**src/rtl/seg_digit_render.sv**
```systemverilog
// seg_digit_render: overlays a row of 7-segment hex digits on an RGB565 video stream.
// Host writes land in shadow digit registers and are committed at the vsync fall.
// Optional blink support is compiled in with `define SEG_DIGIT_BLINK_EN.
module seg_digit_render #(
  parameter int          H_START    = 182,
  parameter int          NUM_DIGITS = 8,
  parameter int          ORIGIN_X   = 64,
  parameter int          ORIGIN_Y   = 64,
  parameter int          DIGIT_W    = 48,
  parameter int          DIGIT_H    = 80,
  parameter int          DIGIT_GAP  = 16,
  parameter int          SEG_T      = 8,
  parameter logic [15:0] FG         = 16'h07E0,
  parameter logic [15:0] BG         = 16'h0000
) (
  input  logic        PixelClk,
  input  logic        nRST,
  input  logic [15:0] PixelCount,
  input  logic [15:0] LineCount,
  input  logic        de_in,
  input  logic        hs_in,
  input  logic        vs_in,
  input  logic        wr_en,
  input  logic [2:0]  wr_addr,
  input  logic [5:0]  wr_data,
  output logic [4:0]  LCD_R,
  output logic [5:0]  LCD_G,
  output logic [4:0]  LCD_B,
  output logic        LCD_DE,
  output logic        LCD_HSYNC,
  output logic        LCD_VSYNC
);
  localparam logic [15:0] L_H_START  = 16'(H_START);
  localparam logic [15:0] L_OX       = 16'(ORIGIN_X);
  localparam logic [15:0] L_OY       = 16'(ORIGIN_Y);
  localparam logic [15:0] L_Y_END    = 16'(ORIGIN_Y + DIGIT_H);
  localparam logic [15:0] L_W_LAST   = 16'(DIGIT_W - 1);
  localparam logic [15:0] L_GAP_LAST = 16'((DIGIT_GAP > 0) ? (DIGIT_GAP - 1) : 0);
  localparam bit          L_HAS_GAP  = (DIGIT_GAP > 0);
  localparam logic [3:0]  L_ND       = 4'(NUM_DIGITS);
  localparam logic [15:0] L_T        = 16'(SEG_T);
  localparam logic [15:0] L_W        = 16'(DIGIT_W);
  localparam logic [15:0] L_W_T      = 16'(DIGIT_W - SEG_T);
  localparam logic [15:0] L_H        = 16'(DIGIT_H);
  localparam logic [15:0] L_H_T      = 16'(DIGIT_H - SEG_T);
  localparam logic [15:0] L_HALF     = 16'(DIGIT_H / 2);
  localparam logic [15:0] L_G_TOP    = 16'(DIGIT_H / 2 - SEG_T / 2);
  localparam logic [15:0] L_G_BOT    = 16'(DIGIT_H / 2 + SEG_T / 2);
  localparam logic [5:0]  L_BLANK    = 6'b010000;

  // Standard 7-segment pattern for a hex value; bit 0 = a ... bit 6 = g.
  function automatic logic [6:0] f_hex_to_seg(input logic [3:0] hex);
    logic [6:0] seg;
    case (hex)
      4'h0:    seg = 7'h3F;
      4'h1:    seg = 7'h06;
      4'h2:    seg = 7'h5B;
      4'h3:    seg = 7'h4F;
      4'h4:    seg = 7'h66;
      4'h5:    seg = 7'h6D;
      4'h6:    seg = 7'h7D;
      4'h7:    seg = 7'h07;
      4'h8:    seg = 7'h7F;
      4'h9:    seg = 7'h6F;
      4'hA:    seg = 7'h77;
      4'hB:    seg = 7'h7C;
      4'hC:    seg = 7'h39;
      4'hD:    seg = 7'h5E;
      4'hE:    seg = 7'h79;
      default: seg = 7'h71;
    endcase
    return seg;
  endfunction

  // Which segment areas cover cell-local pixel (cx, cy); same bit order as f_hex_to_seg.
  function automatic logic [6:0] f_seg_hit(input logic [15:0] cx, input logic [15:0] cy);
    logic       mid_col, left_col, right_col, upper, lower;
    logic [6:0] hit;
    mid_col   = (cx >= L_T) && (cx < L_W_T);
    left_col  = (cx < L_T);
    right_col = (cx >= L_W_T) && (cx < L_W);
    upper     = (cy >= L_T) && (cy < L_HALF);
    lower     = (cy >= L_HALF) && (cy < L_H_T);
    hit[0] = mid_col && (cy < L_T);
    hit[1] = right_col && upper;
    hit[2] = right_col && lower;
    hit[3] = mid_col && (cy >= L_H_T) && (cy < L_H);
    hit[4] = left_col && lower;
    hit[5] = left_col && upper;
    hit[6] = mid_col && (cy >= L_G_TOP) && (cy < L_G_BOT);
    return hit;
  endfunction

  logic [5:0]  r_shadow [8];
  logic [5:0]  r_active [8];
  logic        r_de_prev, r_vs_prev;
  logic [15:0] r_cx;
  logic        r_gap;
  logic [3:0]  r_dig;
  logic [15:0] r_p1_rgb, r_rgb;
  logic        r_p1_de, r_p1_hs, r_p1_vs, r_de, r_hs, r_vs;

  logic        w_de_rise, w_commit, w_wr_ok, w_adv, w_y_in, w_in_cell;
  logic        w_lit, w_blank, w_blink_off;
  logic [15:0] w_x, w_cy, w_cx, w_cx_n, w_rgb;
  logic        w_gap, w_gap_n;
  logic [3:0]  w_dig, w_dig_n;
  logic [5:0]  w_digit;

  assign w_de_rise = de_in & ~r_de_prev;
  assign w_commit  = r_vs_prev & ~vs_in;
  assign w_wr_ok   = wr_en && ({1'b0, wr_addr} < L_ND);

  // Counters restart for the pixel that raises DE, so the first active pixel sees zero.
  assign w_cx  = w_de_rise ? 16'd0 : r_cx;
  assign w_gap = w_de_rise ? 1'b0  : r_gap;
  assign w_dig = w_de_rise ? 4'd0  : r_dig;

  assign w_x    = PixelCount - L_H_START;
  assign w_adv  = de_in && (PixelCount >= L_H_START) && (w_x >= L_OX) && (w_dig < L_ND);
  assign w_cy   = LineCount - L_OY;
  assign w_y_in = (LineCount >= L_OY) && (LineCount < L_Y_END);

`ifdef SEG_DIGIT_BLINK_EN
  logic [5:0] r_frame;

  // Frame counter advances once per committed frame and drives the blink phase.
  always_ff @(posedge PixelClk or negedge nRST) begin
    if (!nRST) begin
      r_frame <= 6'd0;
    end else if (w_commit) begin
      r_frame <= r_frame + 6'd1;
    end else begin
      r_frame <= r_frame;
    end
  end

  assign w_blink_off = r_frame[5];
`else
  assign w_blink_off = 1'b0;
`endif

  // Shadow digits take host writes; active digits reload from the pre-write shadow at the vsync fall.
  always_ff @(posedge PixelClk or negedge nRST) begin
    if (!nRST) begin
      for (int i = 0; i < 8; i++) begin
        r_shadow[i] <= L_BLANK;
        r_active[i] <= L_BLANK;
      end
    end else begin
      if (w_commit) begin
        for (int i = 0; i < 8; i++) begin
          r_active[i] <= r_shadow[i];
        end
      end
      if (w_wr_ok) begin
        r_shadow[wr_addr] <= wr_data;
      end
    end
  end

  // Edge-detect history for DE (line start) and VSYNC (frame commit).
  always_ff @(posedge PixelClk or negedge nRST) begin
    if (!nRST) begin
      r_de_prev <= 1'b0;
      r_vs_prev <= 1'b1;
    end else begin
      r_de_prev <= de_in;
      r_vs_prev <= vs_in;
    end
  end

  // Step column-in-cell / gap / digit index by one pixel; digit index saturates past the row.
  always_comb begin
    w_cx_n  = w_cx;
    w_gap_n = w_gap;
    w_dig_n = w_dig;
    if (w_adv) begin
      if (w_gap) begin
        if (w_cx == L_GAP_LAST) begin
          w_cx_n  = 16'd0;
          w_gap_n = 1'b0;
          w_dig_n = w_dig + 4'd1;
        end else begin
          w_cx_n = w_cx + 16'd1;
        end
      end else if (w_cx == L_W_LAST) begin
        w_cx_n = 16'd0;
        if (L_HAS_GAP) begin
          w_gap_n = 1'b1;
        end else begin
          w_dig_n = w_dig + 4'd1;
        end
      end else begin
        w_cx_n = w_cx + 16'd1;
      end
    end else begin
      w_cx_n  = w_cx;
      w_gap_n = w_gap;
      w_dig_n = w_dig;
    end
  end

  // Horizontal position counters.
  always_ff @(posedge PixelClk or negedge nRST) begin
    if (!nRST) begin
      r_cx  <= 16'd0;
      r_gap <= 1'b0;
      r_dig <= 4'd0;
    end else begin
      r_cx  <= w_cx_n;
      r_gap <= w_gap_n;
      r_dig <= w_dig_n;
    end
  end

  assign w_digit   = r_active[w_dig[2:0]];
  assign w_blank   = w_digit[4] | (w_digit[5] & w_blink_off);
  assign w_in_cell = w_adv & ~w_gap & w_y_in;
  assign w_lit     = |(f_seg_hit(w_cx, w_cy) & f_hex_to_seg(w_digit[3:0]));
  assign w_rgb     = de_in ? ((w_in_cell && w_lit && !w_blank) ? FG : BG) : 16'h0000;

  // Two-stage output pipeline; syncs travel alongside the colour.
  always_ff @(posedge PixelClk or negedge nRST) begin
    if (!nRST) begin
      r_p1_rgb <= 16'h0000;
      r_p1_de  <= 1'b0;
      r_p1_hs  <= 1'b1;
      r_p1_vs  <= 1'b1;
      r_rgb    <= 16'h0000;
      r_de     <= 1'b0;
      r_hs     <= 1'b1;
      r_vs     <= 1'b1;
    end else begin
      r_p1_rgb <= w_rgb;
      r_p1_de  <= de_in;
      r_p1_hs  <= hs_in;
      r_p1_vs  <= vs_in;
      r_rgb    <= r_p1_rgb;
      r_de     <= r_p1_de;
      r_hs     <= r_p1_hs;
      r_vs     <= r_p1_vs;
    end
  end

  assign LCD_R     = r_rgb[15:11];
  assign LCD_G     = r_rgb[10:5];
  assign LCD_B     = r_rgb[4:0];
  assign LCD_DE    = r_de;
  assign LCD_HSYNC = r_hs;
  assign LCD_VSYNC = r_vs;
endmodule

```
**config.mk**
```make
export PLATFORM = asap7
export DESIGN_NAME = seg_digit_render
export DESIGN_NICKNAME = d
export VERILOG_FILES = /design/src/rtl/seg_digit_render.sv
export SDC_FILE = /design/constraint.sdc
export NUM_CORES = 1
export LEC_CHECK = 0
export BUFFER_PORTS_ARGS = -buffer_cell BUFx2_ASAP7_75t_R
export CORE_MARGIN = 1.5
export CORE_UTILIZATION = 30
export CORNER = TC
export DETAILED_ROUTE_END_ITERATION = 8
export HOLD_SLACK_MARGIN = 10.0
export PLACE_DENSITY = 0.46
export SLEW_MARGIN = 20
export SYNTH_ARGS = -nofsm -noshare
export SYNTH_HDL_FRONTEND = slang
export SYNTH_SLANG_ARGS = --single-unit
export TNS_END_PERCENT = 20
```
**constraint.sdc**
```tcl
# times in ps, capacitances in fF
create_clock -name PixelClk -period 950 [get_ports PixelClk]
set_input_delay 95 -clock PixelClk [delete_from_list [all_inputs] [get_ports PixelClk]]
set_output_delay 95 -clock PixelClk [all_outputs]
set_load 1 [all_outputs]
```
## After elaboration in Yosys (flattened, before gate mapping)

Memories as Yosys holds them, arrays and structs flattened.
Cells that the tools add are included.

- Bits in registers: 145
- Bits in read-only memories: 112
- Input port bits: 47
- Memories kept: 1

- Add/subtract/negate cells: 4
- Magnitude comparators: 22
- Equal/unequal tests: 2
- Mux-type cells: 22
- Bitwise logic cells: 10
- Reductions and logical operators: 22

Memories:

| memory | words | width | read ports | clocked after Yosys merged registers in | wr ports | RTL line | source |
|---|---|---|---|---|---|---|---|
| (no name shown) | 16 | 7 | 1 | 0 | 0 | 54 | `case (hex)` |

Operators with widths:

| operator | number |
|---|---|
| $mux W16 | 5 |
| $lt A16 B6 Y1 const B | 4 |
| $bwmux W48 | 1 |
| $ge A16 B6 Y1 const B | 3 |
| $ge A16 B7 Y1 const B | 3 |
| $ge A16 B4 Y1 const B | 2 |
| $lt A16 B4 Y1 const B | 2 |
| $lt A16 B7 Y1 const B | 2 |
| $mux W11 | 2 |
| $logic_and A1 B1 Y1 | 20 |
| $bmux W6 S3 | 1 |
| $demux W6 S3 | 1 |
| $add A16 B1 Y16 const B | 1 |
| $eq A16 B4 Y1 const B | 1 |
| $eq A16 B6 Y1 const B | 1 |
| $ge A16 B8 Y1 const B | 1 |
| $lt A16 B8 Y1 const B | 1 |
| $mux W4 | 4 |
| $sub A16 B7 Y16 const B | 1 |
| $sub A16 B8 Y16 const B | 1 |
| $mux W5 | 2 |
| $ge A4 B4 Y1 const B | 2 |
| $not A3 Y4 | 2 |
| $and A7 B7 Y7 | 1 |
| other kinds (9) | 18 |

## Depth between registers and ports, before layout

Gate-level depths: netlist of the first run.
An unclocked memory read counts as a cell.

- Depth in word-level cells: 14
- Gate-level depth with buffers: 11
- Mapped depth without buffers: 8

## Worst setup path after synthesis of the first run

Ideal clock, no wire load.

- Path kind: input port to flip-flop
- Start: input de_in
- End: register r_cx[15]
- Library setup time: 24.0 ps
- Data arrival time: 368.7 ps
- Required time: 926.0 ps
- Setup slack: 557.3 ps
- Cell stages on the path: 9
- Path buffers: 1
- Cells stage by stage: AND2x2 -> OR5x1 -> OR3x1 -> BUFx6f -> OR2x2 -> OR4x1 -> OR4x1 -> NOR2x1 -> XNOR2x1

- Word-level cells in the longest chain between the ends: 6
- Elaborated cells between the ends (all ways): 15
- Those cells by class: add/sub: 1; order compare: 1; eq/ne: 2; mux: 7; bitwise: 1; reduce/logical: 3

Ends and longest elaborated chain:

| element | RTL line | source |
|---|---|---|
| start, declared | 20 | `input logic de_in,` |
| $and A1 B1 Y1 | 110 | `assign w_de_rise = de_in & ~r_de_prev;` |
| $mux W16 | 115 | `assign w_cx = w_de_rise ? 16'd0 : r_cx;` |
| $add A16 B1 Y16, or another cell as far along | 185, 195 |  |
| $mux W16, on equally long branches | 187, 180 |  |
| $mux W16 | 179 | `if (w_gap) begin` |
| $mux W16 (*) | 178 | `if (w_adv) begin` |
| named net w_cx_n[15] | 105 | `logic [15:0] w_x, w_cy, w_cx, w_cx_n, w_rgb;` |
| end signal, assigned | 211 | `r_cx <= w_cx_n;` |
| end, declared | 97 | `logic [15:0] r_cx;` |

Mark *: on every way through the listed nets, which the timed path passes. The rest lies on a longest branch.
A chain may end at the register's enable or synchronous reset.

## Final worst setup path of the first run

- Start: register r_dig[0]
- End: register r_p1_rgb[9]

- Word-level cells in the longest chain between the ends: 12
- Elaborated cells between the ends (all ways): 17
- Those cells by class: order compare: 1; mux: 6; bitwise: 4; reduce/logical: 5; memory: 1

Ends and longest elaborated chain:

| element | RTL line | source |
|---|---|---|
| start, declared | 99 | `logic [3:0] r_dig;` |
| start signal, assigned | 213 | `r_dig <= w_dig_n;` |
| $mux W4 (*) | 117 | `assign w_dig = w_de_rise ? 4'd0 : r_dig;` |
| $not A3 Y4 (not written as such) | 217 | `assign w_digit = r_active[w_dig[2:0]];` |
| $bmux W6 S3 | 217 |  |
| $mux W5 (not written as such) (2 in a row) | 217 |  |
| $mem_v2 Z16 W7 | - |  |
| $and A7 B7 Y7 | 220 | `assign w_lit = \|(f_seg_hit(w_cx, w_cy) & f_hex_to_seg(w_digit[3:0]));` |
| $reduce_or A7 Y1 | 220 |  |
| $logic_and A1 B1 Y1 | 221 | `assign w_rgb = de_in ? ((w_in_cell && w_lit && !w_blank) ? FG : BG) : 16'h0000;` |
| $logic_and A1 B1 Y1 (*) | 221 |  |
| $mux W11 (*) (2 in a row) | 221 |  |
| end signal, assigned | 235 | `r_p1_rgb <= w_rgb;` |
| end, declared | 100 | `logic [15:0] r_p1_rgb, r_rgb;` |

Every way passes the cells marked *; elsewhere a longest branch is shown, timed or not. The select of a mux whose other input is x is not followed.

==> run metrics, run 1 <==
Psw 109 uW; Final #Nets 744; DR pass1 iterations 4; root buf cell BUFx4; Mapped Area 84.9 um^2; I/O pins 66; clk_skew 7.49 ps; FF+latch count, synth 109; min cycle time layout 503 ps; global-route usage over all layers 5.49%; maximum vdd drop 0.918 mV; setup_tns 0 ps; largest net degree at the start of global routing 98; CP bufs+invs 0; fmax 1.99 GHz; Initial Util 30.7%; crit path cell chain AOI22x1 -> NOR2x1 -> OR4x1 -> NAND2x1 -> OA31x2 -> AO31x2 -> AO32x1 -> OA31x2; Crit path arrival time 556 ps; CP max-delay cell DFFASRHQNx1; total number of vias 5498; RSZ-0062 raised after global routing false; PwrDens 3320 mW/mm^2; CTS sink cnt 109; Slew Viols, Final 0; simple-gate share of the synthesized area 21.5%; family with the most delay on the worst path compound AO/OA/AOI/OAI gates; gr ovfl total 0; status finished clean; cells after synthesis 565; clock network power share 25.8%; # rows 61; total wire length after detailed routing 1740 um; layout cell share with drive strength beyond 1 26.5%; Syn Area/Cell 0.150 um^2; CP Max Fanout 20; most frequent cells in the layout 109 x DFFASRHQNx1, 109 x TIEHIx1, 50 x BUFx2; DR iter-0 viols 116; Seq pwr share 49.7%; vias in the first global route 5023; setup repair bufs after CTS 0; Clock transition at path regs 34 ps; Comb power frac 24.5%; Slew @ Worst Pin 257 ps; antenna cells 0; first-pass GRT wire length 2750 um; Crit path top cell by count OA31x2; Compound-Gate Fraction of Synth Area 20.3%; Warnings, synthesis 1; Die Span X 19.8 um; Pleak 0.0623 uW; Distinct cells, synth 33; register area share after synthesis 48.7%; Req. time, crit path 1003 ps; CTS resizes 0; period utilization 52.9%; Die Ht 19.8 um; capturing element type of the critical path flop; drt via density 6.67; Fin. Hold Viols 0; DP Wirelength 1190 um; Clock Tree Buf Depth 2; Pint 210 uW; Max transition margin 19.6%; hold_buf cts 0; main combinational cell family by area after synthesis simple AND/OR/NAND/NOR gates; R2R Setup Slk 447 ps; # setup viols final 0; slowest cell delay on critical path 132 ps; worst skew pair latency 72 ps; Max-Cap Viols 0; CTS tree built; Critical R2R Capture r_p1_rgb[9]; xor and xnor area share after synthesis 3.24%; switching share of power 34.2%; synthesized-area fraction occupied by adder cells 0%; Crit Path Class flop to flop; gpl congestion 0.534; reg2reg start r_dig[0]; DRC violations left 0; r2r worst-path depth 8; Layout area overhead 13.3%; Routed Antenna Nets 0; Power, Total 319 uW; port bufs 51; CTS H-tree lvls 3; total CTS buffers 9; core area 277 um^2; CP Launch Type flop; die area 393 um^2; worst hold path class primary input to async pin; DR WL/cell 2.11 um
==> power groups by stage <==
stage          combinational [uW]  sequential, uW  clock, uW
2_1_floorplan                68.5             160          0
3_5_place_dp                 78.3             163          0
6_report                     78.3             159       82.2
3_3_place_gp                 77.4             162          0
5_1_grt                      83.0             160       88.2
4_1_cts                      78.5             159       84.5
==> through the flow <==
stage	hold slack, ps	utilization (%)	area [um^2]	instances	worst slack (ps)
floorplan	46.6	-	90.0	682	557
global placement	46.8	33.9	93.6	808	453
detailed placement	47.4	33.9	93.6	808	450
CTS	14.4	34.8	96.2	824	448
global route	11.7	34.8	96.2	824	427
finish	16.4	34.8	96.2	824	447
==> metal layers <==
layer,GRT usage [%],share of wire (%),wire length (um)
M2,13.3,44,759
M3,10.8,48,828
M4,1.59,7.0,122
M5,1.11,1.4,24
M6,0,0,0
M7,0,0,0
==> worst max path at each step <==
| stage | startpoint | depth (start not counted) | endpoint | slack (ps) |
|---|---|---|---|---|
| after global routing | r_dig[0] | 8 | r_p1_rgb[9] | 427 |
| after global placement | de_in | 9 | r_cx[15] | 453 |
| final | r_dig[0] | 8 | r_p1_rgb[9] | 447 |
| after floorplan | de_in | 9 | r_cx[15] | 557 |
| after detailed placement | de_in | 9 | r_cx[15] | 450 |
| after CTS | r_dig[0] | 8 | r_p1_rgb[9] | 448 |
==> state kept, by name (all words and copies together) (netlist names) <==
| register | cells |
|---|---|
| LCD_DE | 1 |
| r_rgb | 1 |
| r_dig | 4 |
| LCD_HSYNC | 1 |
| r_p1_rgb | 1 |
| r_shadow | 40 |
| r_p1_de | 1 |
| LCD_VSYNC | 1 |
| r_cx | 16 |
| r_gap | 1 |
| r_p1_hs | 1 |
| r_active | 40 |
| r_p1_vs | 1 |
==> Yosys cell counts <==
master       count  area (um^2)
AND2x2          44         3.85
AND3x1           8        0.700
AND4x1          16         1.63
AND5x1           2        0.233
AO21x1          43         3.76
AO221x1          4        0.583
AO31x2           2        0.467
AO32x1           2        0.233
AOI211x1         1        0.175
AOI21x1         32         3.73
AOI22x1          1        0.146
BUFx2           41         2.99
BUFx3            4        0.350
BUFx6f           4        0.583
DFFASRHQNx1    109         41.3
INVx1           31         1.36
NAND2x1         48         4.20
NOR2x1          39         3.41
OA211x2          8        0.933
OA21x2          39         3.98
OA222x2          2        0.350
OA31x2           3        0.656
OAI21x1         13         1.52
OAI22x1          5        0.729
OR2x2            4        0.350
OR3x1           24         2.10
OR4x1           16         1.63
OR5x1            1        0.117
TIEHIx1          1       0.0437
TIELOx1          1       0.0437
XNOR2x1          2        0.350
XNOR2x2         11         1.76
XOR2x2           4        0.642
==> cell type report <==
class                   instances  area, um^2
clock buffers                  10        1.12
tie cells                     119        5.21
repair buffers                 53        3.97
multi-input cells             374        38.2
fillers                      1340         180
well taps                     122        3.56
flip-flops and latches        109        41.3
clock inverters                 6        1.43
inverters                      31        1.36
==> kinds of logic (layout without fill, tap and decap cells) <==
kind of cell    count (synthesis)  in the layout
buf+inv                        80            100
xor+xnor                       17             17
other cells                     2            119
simple gates                  202            202
flops                         109            109
compound gates                155            155
(Power assumes the default switching activity.)
==> run 2, diff against run 1 <==
Clock period 950 ps to 500 ps, I/O delays scaled along.
==> run 2 against run 1 <==
Against the previous run: cell area is 2.5% higher; register-to-register slack got worse by 380 ps; non-clock buffer count up 21; core utilization is 0.85 points higher; critical path depth stayed put; critical path type unchanged; largest power group unchanged; highest routed layer unchanged.
==> run metrics, run 2 (synthesized netlist as in run 1, its figures left out) <==
status finished clean; fmax 2.29 GHz (+15%); setup repair bufs after CTS 0 (unchanged); most frequent cells in the layout 109 x DFFASRHQNx1, 109 x TIEHIx1, 64 x BUFx2; core area 277 um^2 (unchanged); Fin. Hold Viols 0 (unchanged); vias in the first global route 4994 (-0.58%); min cycle time layout 436 ps (-66.9 ps); RSZ-0062 raised after global routing false; Initial Util 30.7% (unchanged); maximum vdd drop 1.64 mV (+78%); r2r worst-path depth 8 (unchanged); Req. time, crit path 553 ps (-450 ps); DR WL/cell 2.07 um (-1.6%); total wire length after detailed routing 1750 um (+0.86%); drt via density 6.51 (-2.5%); worst hold path class primary input to flop; Slew @ Worst Pin 176 ps (-80.8 ps); largest net degree at the start of global routing 59 (-40%); Largest regs r_active (40), r_shadow (40), r_cx (16); gpl congestion 0.537 (+0.56%); I/O pins 66 (unchanged); # rows 61 (unchanged); die area 393 um^2 (unchanged); total CTS buffers 9 (unchanged); total number of vias 5499 (+0.018%); capturing element type of the critical path flop; DRC violations left 0 (unchanged); Cell Count, Final, Fillers Out 845 (+2.5%); critical path startpoint r_dig[0]; layout cell share with drive strength beyond 1 28.6% (+2.1 points); first-pass GRT wire length 2720 um (-0.98%); period utilization 87.2% (+34 points); Routed Antenna Nets 0 (unchanged); port bufs 51 (unchanged); Max-Cap Viols 0 (unchanged); worst skew pair latency 72 ps (about the same); Slew Viols, Final 0 (unchanged); root buf cell BUFx4; Clock Tree Buf Depth 2 (unchanged); Power, Total 615 uW (+93%); reg2reg start r_dig[0]; CTS H-tree lvls 3 (unchanged); CP Max Fanout 10 (-50%); DR iter-0 viols 131 (+13%); Worst Setup EP r_p1_rgb[9]; setup_tns 0 ps (unchanged); Clock transition at path regs 35 ps (about the same); DP Wirelength 1230 um (+3.1%); Max transition margin 44.9% (+25 points); Layout area overhead 16.1%; CP Launch Type flop; DR pass1 iterations 3 (-1); dpl cells 813 (+0.62%); Final #Nets 765 (+2.8%); antenna cells 0 (unchanged); PwrDens 6240 mW/mm^2 (+88%); CTS resizes 0 (unchanged); CTS sink cnt 109 (unchanged); Crit path arrival time 489 ps (-67 ps); Die Span X 19.8 um (unchanged); # setup viols final 0 (unchanged); hold_ws 19.0 ps (+2.55 ps); R2R Setup Slk 64 ps (-383 ps); clk_skew 7.06 ps (-0.428 ps); Critical R2R Capture r_p1_rgb[9]; Die Ht 19.8 um (unchanged); Pleak 0.0651 uW (+4.4%); gr ovfl total 0 (unchanged); Crit Path Class flop to flop; global-route usage over all layers 5.44% (-0.048 points); CTS tree built
-- run 2: metrics by stage --
stage	util (%)	cell area, um^2	setup WS [ps]
floorplan	-	90.0	121
global placement	34.0	94.1	76.3
detailed placement	34.0	94.1	74.9
CTS	35.3	97.6	63.6
global route	35.6	98.6	46.3
finish	35.6	98.6	64.1
-- run 2: worst min path at each step --
stage,from,to,cells after the start
6_report,de_in,r_p1_de,2
5_1_grt,de_in,r_p1_de,2
4_1_cts,wr_data[3],r_shadow[9],2
3_5_place_dp,r_p1_rgb[9],r_rgb[9],1
3_3_place_gp,r_p1_hs,LCD_HSYNC,1
2_1_floorplan,nRST,LCD_HSYNC,0
-- run 2: what timing repair did --
action | in CTS | in global routing
hold endpoints to repair | 18 | 66
endpoints found under the setup margin | 0 | 0
hold buffers | 9 | 5
-- run 2: area by class of cell --
type                    count  area (um^2)
inverters                  31         1.36
repair buffers             74         6.07
flip-flops and latches    109         41.3
clock inverters             6         1.69
well taps                 122         3.56
tie cells                 119         5.21
multi-input cells         374         38.2
clock buffers              10         1.12
fillers                  1340          178
-- run 2: worst max-delay path, stage by stage (launching register included) --
cell and delay [ps]:
DFFASRHQNx1 103, AOI22x1 81, NOR2x1 24, OR4x1 45, NAND2x1 41, OA31x2 45, AO31x2 23, AO32x1 26
OA31x2 29
-- run 2: metal layers --
layer,track usage [%],routed length [um]
M3,11.0,867
M5,1.03,21
M6,0,0
M2,13.2,779
M7,0,0
M4,1.29,83
-- run 2: where the power goes --
part / internal, uW / switching, uW
sequential: 268 / 33.5
clock: 53.9 / 107
combinational: 81.8 / 71.5
==> run 3, diff against run 2 <==
Settings changed: PLACE_DENSITY 0.46 to 0.48.
Clock period 500 ps to 355 ps, I/O delays scaled along.
==> run 3 against run 2 <==
Against the previous run: the run now ends with negative setup slack unresolved; worst setup slack worse by 78 ps; non-clock buffer count grew 54; flip-flop and latch count is the same; fmax grew 18%.
==> run metrics, run 3 (synthesized netlist as in run 1, its figures left out) <==
port bufs 51 (unchanged); # setup viols final 2 (+2); DRC violations left 0 (unchanged); Routed M2 length 802 um (+3.0%); Pleak 0.0733 uW (+13%); CTS tree built; Crit path arrival time 437 ps (-52 ps); total wire length after detailed routing 1810 um (+3.1%); gr ovfl total 0 (unchanged); root buf cell BUFx4; Final Core Density 37.4% (+1.7 points); DR WL/cell 2.01 um (-3.1%); post-route setup slack -13.6 ps (-77.7 ps); clk_skew 7.85 ps (+0.794 ps); Layout area overhead 21.7%; largest net degree at the start of global routing 50 (-15%); global-route usage over all layers 5.67% (+0.23 points); setup_tns -17.9 ps (-17.9 ps); period utilization 104% (+17 points); PwrDens 8540 mW/mm^2 (+37%); fmax 2.71 GHz (+18%); Max transition margin 44.3% (-0.55 points); Largest regs r_active (40), r_shadow (40), r_cx (16); filler instances 1352 (+0.90%); CTS H-tree lvls 3 (unchanged); RSZ-0062 raised after global routing true; Slew Viols, Final 0 (unchanged); placed inst area 97.7 um^2 (+3.8%); worst skew pair latency 72 ps (about the same); Die Span X 19.8 um (unchanged); DR iter-0 viols 120 (-8.4%); Power, Total 882 uW (+43%); Slew @ Worst Pin 178 ps (+1.77 ps); Final #Nets 819 (+7.1%); Clock transition at path regs 38 ps (+3 ps); antenna cells 0 (unchanged); # rows 61 (unchanged); failing checks negative setup slack; gpl congestion 0.537 (about the same); total CTS buffers 9 (unchanged); CP Launch Type flop; Fin. Hold Viols 0 (unchanged); Initial Util 30.7% (unchanged); Routed Antenna Nets 0 (unchanged); DR pass1 iterations 2 (-1); CP Max Fanout 16 (+6); Req. time, crit path 423 ps (-130 ps); hold_ws 18.3 ps (-0.640 ps); M4 routed WL 113 um (+36%); worst hold path class primary input to async pin; Clock Tree Buf Depth 2 (unchanged); I/O pins 66 (unchanged); capturing element type of the critical path flop; Crit Path Class flop to flop; maximum vdd drop 2.55 mV (+56%); core area 277 um^2 (unchanged); Max-Cap Viols 0 (unchanged); total number of vias 5750 (+4.6%); first-pass GRT wire length 2850 um (+4.7%); most frequent cells in the layout 109 x DFFASRHQNx1, 109 x TIEHIx1, 78 x BUFx2; status finished, violations left; Die Ht 19.8 um (unchanged); layout cell share with drive strength beyond 1 33.8% (+5.2 points); min cycle time layout 369 ps (-67.3 ps); M3 wire length 871 um (+0.46%); die area 393 um^2 (unchanged); drt via density 6.40 (-1.7%); vias in the first global route 5311 (+6.3%); CTS sink cnt 109 (unchanged); post-route cell area 103 um^2 (+4.9%); DP Wirelength 1320 um (+7.2%)
## run 3: cell types whose count changed in the layout (fill, tap and decap cells not counted), moves of 2 or more
cell	before	now
CKINVDCx8	0	2
INVx8	2	0
OR3x2	0	2
BUFx3	7	44
BUFx6f	1	6
OR3x1	24	22
BUFx16f	2	0
BUFx2	64	78
## run 3: path summary, 6_finish.rpt
check / from / endpoint / slack (ps) / cells after the start
setup / recovery: r_dig[0] / r_p1_rgb[9] / -14 / 9
hold / removal: nRST / r_active[46] / 18 / 4
setup reg to reg: r_dig[0] / r_p1_rgb[9] / -14 / 9
hold reg to reg: r_p1_hs / LCD_HSYNC / 41 / 1
max in group asynchronous: nRST / LCD_HSYNC / 229 / 5
min in group PixelClk: wr_addr[2] / r_shadow[9] / 21 / 3
## run 3: critical path: stages (launching register included)
cell and delay (ps):
DFFASRHQNx1 81, BUFx6f 33, NAND2x1 11, OA211x2 37, OR4x1 43, OA21x2 35
OR3x1 33, AO221x1 28, OA211x2 36, OA31x2 24
## run 3: per-layer routing
layer  share of wire, %  global-route usage (%)
M7                    0                       0
M2                   44                    14.0
M4                  6.3                    1.47
M3                   48                    11.2
M5                  1.0                   0.955
M6                    0                       0
## run 3: timing repair
item	in CTS	in global routing
hold buffers	28	0
endpoints found under the hold margin	74	0
gates cloned	0	0
setup buffers	2	2
resized for setup	1	2
setup endpoints to repair	6	5
pin swaps	4	7
## run 3: area by class of cell
class                   count  area, um^2  share of cell area [%]
clock buffers               9       0.919                   0.889
clock inverters             7        2.26                    2.19
inverters                  31        1.36                    1.31
multi-input cells         374        38.3                    37.1
flip-flops and latches    109        41.3                    40.0
well taps                 122        3.56                    3.44
tie cells                 119        5.21                    5.04
repair buffers            128        10.4                    10.1
## run 3: report_power, final
part,total (uW),leakage [uW],internal (uW),switching (uW)
registers,422,0.0192,377,45.1
clock network,228,0.00269,69.1,159
logic,232,0.0514,126,106
## run 3: through the flow
| stage | instances | setup WS (ps) |
|---|---|---|
| 3_3_place_gp | 851 | -18.8 |
| 5_1_grt | 899 | -22.2 |
| 4_1_cts | 897 | -13.6 |
| 2_1_floorplan | 682 | -19.5 |
| 3_5_place_dp | 851 | -21.1 |
| 6_report | 899 | -13.6 |
